===== config.mk =====
export PLATFORM = ihp-sg13g2
export DESIGN_NAME = bip_control_unit
export DESIGN_NICKNAME = d
export VERILOG_FILES = /design/src/rtl/bip_control_unit.sv
export SDC_FILE = /design/constraint.sdc
export NUM_CORES = 1
export LEC_CHECK = 0
export BUFFER_PORTS_ARGS = -buffer_cell sg13g2_buf_2
export CAP_MARGIN = 20
export CORE_MARGIN = 17
export CORE_UTILIZATION = 52
export DETAILED_ROUTE_END_ITERATION = 6
export PLACE_DENSITY = 0.88
export SKIP_LAST_GASP = 1
export SLEW_MARGIN = 20
export SYNTH_ARGS = -nofsm -noshare
export SYNTH_HDL_FRONTEND = slang
export SYNTH_SLANG_ARGS = --single-unit

===== constraint.sdc =====
create_clock -name Clk -period 1.1 [get_ports Clk]
set_clock_uncertainty 0.15 [all_clocks]
set_input_delay 0.055 -clock Clk [delete_from_list [all_inputs] [get_ports Clk]]
set_output_delay 0.055 -clock Clk [all_outputs]
set_load 0.01 [all_outputs]

===== src/rtl/bip_control_unit.sv =====
// rtl/bip_control_unit.sv - BIP sequencer/decoder: fetch/exec FSM, opcode decode, halt.
// Optional cycle counter output enabled by BIP_CYCLE_COUNTER_EN.
module bip_control_unit #(
    parameter int                  PC_WIDTH    = 11,
    parameter int                  INSTR_WIDTH = 16,
    parameter logic [PC_WIDTH-1:0] RESET_PC    = '0
) (
    input  logic                   Clk,
    input  logic                   Reset_n,
    input  logic                   Start,
    input  logic [INSTR_WIDTH-1:0] Instr,
    output logic [PC_WIDTH-1:0]    PcAddr,
    output logic [PC_WIDTH-1:0]    Operand,
    output logic [1:0]             SelA,
    output logic                   SelB,
    output logic                   Op,
    output logic                   WrAcc,
    output logic                   WrRam,
    output logic                   RdRam,
`ifdef BIP_CYCLE_COUNTER_EN
    output logic [15:0]            CycleCount,
`endif
    output logic                   Halted
);

    localparam logic [1:0] ST_IDLE  = 2'd0;
    localparam logic [1:0] ST_FETCH = 2'd1;
    localparam logic [1:0] ST_EXEC  = 2'd2;
    localparam logic [1:0] ST_HALT  = 2'd3;

    localparam logic [4:0] OPC_HLT  = 5'b00000;
    localparam logic [4:0] OPC_STO  = 5'b00001;
    localparam logic [4:0] OPC_LD   = 5'b00010;
    localparam logic [4:0] OPC_LDI  = 5'b00011;
    localparam logic [4:0] OPC_ADD  = 5'b00100;
    localparam logic [4:0] OPC_ADDI = 5'b00101;
    localparam logic [4:0] OPC_SUB  = 5'b00110;
    localparam logic [4:0] OPC_SUBI = 5'b00111;

    logic [1:0]             state_q, state_d;
    logic [PC_WIDTH-1:0]    pc_q, pc_d;
    logic [INSTR_WIDTH-1:0] ir_q, ir_d;
    logic [4:0]             opcode;
    logic                   start_ok;

    assign opcode   = ir_q[INSTR_WIDTH-1 -: 5];
    assign start_ok = Start && (state_q == ST_IDLE || state_q == ST_HALT);

    always_comb begin
        state_d = state_q;
        pc_d    = pc_q;
        ir_d    = ir_q;
        case (state_q)
            ST_IDLE, ST_HALT: begin
                if (Start) begin
                    state_d = ST_FETCH;
                    pc_d    = RESET_PC;
                end
            end
            ST_FETCH: begin
                state_d = ST_EXEC;
                ir_d    = Instr;
            end
            ST_EXEC: begin
                if (opcode == OPC_HLT) begin
                    state_d = ST_HALT;
                end else begin
                    state_d = ST_FETCH;
                    pc_d    = pc_q + 1'b1;
                end
            end
            default: state_d = ST_IDLE;
        endcase
    end

    always_ff @(posedge Clk or negedge Reset_n) begin
        if (!Reset_n) begin
            state_q <= ST_IDLE;
            pc_q    <= RESET_PC;
            ir_q    <= '0;
        end else begin
            state_q <= state_d;
            pc_q    <= pc_d;
            ir_q    <= ir_d;
        end
    end

    // Decode is combinational from the state register so an async reset clears every strobe at once.
    always_comb begin
        Operand = '0;
        SelA    = 2'd0;
        SelB    = 1'b0;
        Op      = 1'b0;
        WrAcc   = 1'b0;
        WrRam   = 1'b0;
        RdRam   = 1'b0;
        if (state_q == ST_EXEC) begin
            Operand = ir_q[PC_WIDTH-1:0];
            case (opcode)
                OPC_STO:  WrRam = 1'b1;
                OPC_LD:   begin RdRam = 1'b1; SelA = 2'd0; WrAcc = 1'b1; end
                OPC_LDI:  begin SelA = 2'd1; WrAcc = 1'b1; end
                OPC_ADD:  begin RdRam = 1'b1; SelB = 1'b0; Op = 1'b0; SelA = 2'd2; WrAcc = 1'b1; end
                OPC_ADDI: begin SelB = 1'b1; Op = 1'b0; SelA = 2'd2; WrAcc = 1'b1; end
                OPC_SUB:  begin RdRam = 1'b1; SelB = 1'b0; Op = 1'b1; SelA = 2'd2; WrAcc = 1'b1; end
                OPC_SUBI: begin SelB = 1'b1; Op = 1'b1; SelA = 2'd2; WrAcc = 1'b1; end
                default:  ;
            endcase
        end
    end

    assign PcAddr = pc_q;
    assign Halted = (state_q == ST_HALT);

`ifdef BIP_CYCLE_COUNTER_EN
    logic [15:0] cnt_q, cnt_d;

    always_comb begin
        cnt_d = cnt_q;
        if (start_ok)
            cnt_d = '0;
        else if ((state_q == ST_FETCH || state_q == ST_EXEC) && cnt_q != 16'hFFFF)
            cnt_d = cnt_q + 16'd1;
    end

    always_ff @(posedge Clk or negedge Reset_n) begin
        if (!Reset_n) cnt_q <= '0;
        else          cnt_q <= cnt_d;
    end

    assign CycleCount = cnt_q;
`else
    logic unused_start_ok;
    assign unused_start_ok = start_ok;
`endif

endmodule

==> flow_summary.toml, run 1 <==
[status]
status = "finished with violations"
violations = "setup timing"

[route]
routed-via-count = 1563
postRouteAntennaNets = 0
routed_wl_um = 6590
drt-vias-per-instance = 5.90
drtIter0Drc = 130
drc_errors = 0
drt-pass1-iter-count = 4
metal4_wirelength_um = 511
detail_route.wl_per_cell_um = 24.9
wl_metal3_um = 2420
wl_metal2_um = 3660

[setup_path]
setup.worst_path.class = "register to output pin"
crit_slowest_cell = "dfrbpq_1"
slowest_delay_ns = 0.19
startpoint_type = "register"
rrSetupSlack_ns = -0.07
worstRegToRegCells = 6
worstPathMaxFanout = 3
r2r-end = "PcAddr[9]"
required_ns = 0.89
cpMostUsedCell = "buf_2"
crit_chain = "buf_2 -> nor3_2 -> buf_2 -> and2_1 -> and2_1 -> buf_2"
reg2reg_from = "state_q[0]"
worstPathArrival_ns = 0.99
end_kind = "output pin"

[synth]
synth_cell_types = 28
ys_seq_area_share_pct = 53.0
mappedNetlistArea_mm2 = 0.00268
syn-num-nets = 162
ys_warn_count = 1
synth_cells = 143
synth_seq_cells = 29
syn_area_per_cell_um2 = 18.7

[grt]
grt_pass1_wl_um = 9770
grt_overflow = 0
grt_max_degree = 9
antenna_found_initial = 0
grt_pass1_vias = 1460
grt_use_total_pct = 8.32

[layout]
fill_cells = 167
synthToLayoutAreaGrowth_pct = 47.3
antenna_cells = 0
layout_common_cells = "55 x buf_2, 38 x buf_1, 22 x dfrbpq_1"
drive_above_1_share_pct = 34.7
fin_util_pct = 81.6
fin_area_mm2 = 0.00395
nNetsFinal = 283
finalNonFillerCells = 265
final_common_cell = "buf_2"

[clock_network]
clock_sinks = 29
numCtsBuffers = 9
ctsRootBufferMaster = "buf_4"
cts_tree = "done"
clockBufferDepth = 2
clk_latency_ns = 0.22
path_clk_slew_ns = 0.04
cts_max_level = 3

[sta]
rsz0062_at_grt = "true"
fin_ws_ns = -0.0923
max_slew_margin_pct = 91.5
tightest_slew_ns = 0.214
max_freq_mhz = 839
hold_viol = 0
min_period_ns = 1.19
drv_slew = 0
setup_viol = 25
drv_fanout = 0
setup_tns_ns = -0.693
finalCritPeriodShare_pct = 108
timing.hold.ws_ns = 0.170

[die]
taps = 0
fp.dieH_um = 106
initial_core_util_pct = 55.4
die_w_um = 106
rows = 18
core_area_mm2 = 0.00483
die_area_mm2 = 0.0112
ios = 49

[worst_hold_path]
min_path_type = "register to register"
worstHoldPathCells = 1
hp-start = "ir_q[3]"
min_to = "ir_q[3]"

[place]
gp_congestion = 0.522
dpl.hpwl_um = 4360
dp_cells = 209
placed_area_mm2 = 0.00320
port_buffers = 48

[run]
maxCapViolations = 0

[power]
power.density_mw_per_mm2 = 1110
peakVddDrop_v = 0.0106
p_leak_uw = 0.0943
## state kept, by name, summed over array words and instances, names as in the netlist
register and count:
PcAddr 11, ir_q 16, state_q 2
## what timing repair did
item,CTS,global route
hold buffers,18,0
pin swaps,4,14
endpoints found under the hold margin,23,0
gates resized for setup,6,22
setup buffers,7,21
setup endpoints to repair,20,43
## where the power goes
group          switching, µW  internal, µW  total (µW)
logic                    740           929        1670
registers                173          1950        2130
clock network            266           307         573
total                   1180          3190        4370
## cell type report
cell class | instances | area [µm²] | area share (%)
timing repair buffer | 116 | 1180 | 29.8
multi-input combinational | 96 | 1120 | 28.5
clock inverter | 3 | 16.3 | 0.414
clock buffer | 9 | 131 | 3.31
inverter | 12 | 65.3 | 1.66
sequential | 29 | 1430 | 36.3
## critical path: cells and delay by family (launching register included)
kind / cells / cell delay, ns
buf+inv: 3 / 0.28
flops: 1 / 0.19
simple gates: 3 / 0.30
## layer usage
layer   vias up  part of all wire, %  track usage, %
Metal1      772                    -               -
Metal2      706                   55            24.5
Metal5        -                    0               0
Metal4        0                  7.8          0.0877
Metal3       85                   37            10.5
## synthesized netlist by cell type (all sizes together)
cell type  instances  share of area [%]
nand2b             2               0.88
a21oi              2               0.88
and2              15                5.1
and4               3                1.8
nor3               3                1.6
and3               1               0.47
mux2              15                 10
a22oi              9                3.6
a21o               2                1.0
nor2               4                1.4
inv               12                2.4
buf                6                3.7
nand3             11                3.7
dfrbpq            29                 53
or3                1               0.47
o21ai             12                4.1
nand4              4                1.6
nand3b             3                1.4
nand2              5                1.4
nor2b              4                1.4
## worst max-delay path by stage
stage,start,end,depth (start not counted)
after floorplan,PcAddr[0],PcAddr[10],5
after global placement,state_q[1],PcAddr[3],4
after detailed placement,PcAddr[3],PcAddr[10],4
after CTS,state_q[0],Op,6
after global routing,state_q[0],Op,6
final,ir_q[14],Op,6
## through the flow
stage               power, µW  setup slack (ns)
finish                   4370           -0.0923
global route             4570            -0.183
CTS                      4030            -0.111
detailed placement       3380          -0.00138
global placement         3310            0.0466
floorplan                3020            0.0447
## cell families (layout without fill, tap and decap cells)
family          count (synthesis)  after routing  synth area share [%]
compound gates                 25             25                  9.60
mux                            15             15                  10.2
simple gates                   56             56                  21.1
buf+inv                        18            140                  6.16
flops                          29             29                  53.0
(Power assumes the default switching activity.)
==> run 2: changes to the inputs <==
- clock period: 1.1 -> 1.2 ns (I/O delays scaled with it)
==> run 2 against run 1 <==
- the flow still finishes with violations (setup timing)
- register-to-register slack improved by 0.10 ns
- core utilization down 4.5 points
- clock power fell by 8.7%
- combinational power down 19%
- design area down 5.5%
- critical endpoint is now SelB
- via count decreased by 6.3%
==> flow_summary.toml, run 2 (synthesized netlist as in run 1, its figures left out) <==
[status]
status = "finished with violations"
violations = "setup timing"

[grt]
grt_pass1_vias = 1417
antenna_found_initial = 0
grt_overflow = 0
grt_pass1_wl_um = 9960
grt_use_total_pct = 8.63
grt_max_degree = 9

[clock_network]
cts_max_level = 3
numCtsBuffers = 9
clock_sinks = 29
path_clk_slew_ns = 0.04
clk_latency_ns = 0.22
cts_tree = "done"
clockBufferDepth = 2
ctsRootBufferMaster = "buf_4"

[setup_path]
worstPathArrival_ns = 1.02
crit_chain = "nand2b_2 -> nor3_2 -> buf_2 -> buf_1 -> and3_1 -> buf_2"
cpMostUsedCell = "buf_2"
startpoint_type = "register"
crit_path_start = "state_q[0]"
slowest_delay_ns = 0.19
worstPathMaxFanout = 3
critPathBufInv = 3
end_kind = "output pin"
reg2reg_from = "state_q[0]"
cp_top_family = "simple AND/OR/NAND/NOR gates"
required_ns = 0.99
crit_slowest_cell = "dfrbpq_2"
setup.worst_path.class = "register to output pin"

[sta]
drv_slew = 0
tightest_slew_ns = 0.230
hold_viol = 0
max_freq_mhz = 810
setup_viol = 2
fin_ws_ns = -0.0341
timing.hold.ws_ns = 0.172
min_period_ns = 1.23
drv_fanout = 0
finalCritPeriodShare_pct = 103
max_slew_margin_pct = 90.8
rsz0062_at_grt = "true"

[layout]
final_common_cell = "buf_2"
synthToLayoutAreaGrowth_pct = 39.1
fin_area_mm2 = 0.00373
regMostFlops = "ir_q"
fill_cells = 194
layout_common_cells = "57 x buf_2, 27 x dfrbpq_1, 18 x dlygate4sd3_1"
largest_register_ffs = 16
antenna_cells = 0
seq_area_mm2 = 0.00142
nNetsFinal = 260
multi_input_area_mm2 = 0.00112
finalNonFillerCells = 242
fin_util_pct = 77.1
drive_above_1_share_pct = 34.7

[die]
core_area_mm2 = 0.00483
taps = 0
die_w_um = 106
rows = 18
ios = 49
die_area_mm2 = 0.0112
fp.dieH_um = 106
initial_core_util_pct = 55.4

[route]
detail_route.wl_per_cell_um = 27.8
drc_errors = 0
drt-pass1-iter-count = 4
drt-vias-per-instance = 6.05
drtIter0Drc = 97
routed_wl_um = 6720
postRouteAntennaNets = 0
routed-via-count = 1465

[place]
dp_cells = 201
port_buffers = 48
dpl.hpwl_um = 4380
placed_area_mm2 = 0.00314
gp_congestion = 0.530

[power]
fin_total_pwr_uw = 3850
peakVddDrop_v = 0.0299
power.density_mw_per_mm2 = 1030
p_leak_uw = 0.101

[worst_hold_path]
hp-start = "ir_q[3]"
min_path_type = "register to register"

[run]
maxCapViolations = 0
run 2: where the power goes:
part / total (µW) / switching, µW / internal (µW)
sequential: 1970 / 191 / 1780
combinational: 1350 / 631 / 719
clock: 523 / 242 / 281
total: 3850 / 1060 / 2780
run 2: metal layers:
metal	track usage, %	routed length [µm]	share of wire, %	up-vias
Metal5	0	15	0.22	-
Metal4	0.263	364	5.4	2
Metal3	11.5	2430	36	60
Metal2	24.5	3910	58	677
Metal1	-	-	-	726
run 2: final cells by class:
cell class | instances | share of cell area, %
clock inverters | 3 | 0.438
repair buffers | 93 | 26.1
flip-flops and latches | 29 | 38.2
multi-input cells | 96 | 30.0
inverters | 12 | 1.75
clock buffers | 9 | 3.50
run 2: final timing paths:
kind	end	slack, ns	depth (start not counted)
max	SelB	-0.03	6
min in group asynchronous	ir_q[4]	0.30	2
min reg2reg	ir_q[3]	0.17	1
min	ir_q[3]	0.17	1
max reg2reg	PcAddr[10]	0.03	6
max in group asynchronous	PcAddr[6]	0.30	3
run 2: through the flow:
| step | TNS (ns) | worst slack [ns] |
|---|---|---|
| after floorplan | 0 | 0.145 |
| after global placement | 0 | 0.130 |
| after detailed placement | 0 | 0.0819 |
| after CTS | -0.0146 | -0.0146 |
| after global routing | -0.941 | -0.102 |
| final | -0.0590 | -0.0341 |
run 2: timing repair:
action | CTS | global route
setup buffers | 5 | 7
hold buffers | 18 | 0
endpoints found under the setup margin | 15 | 42
pin swaps | 1 | 5
endpoints found under the hold margin | 21 | 0
gates resized for setup | 4 | 14
run 2: worst register-to-register path, stage delays in order (launching register included):
cell	delay, ns
dfrbpq_2	0.19
nand2b_2	0.12
buf_1	0.11
a21o_2	0.19
buf_1	0.11
or3_1	0.16
nand3_1	0.04
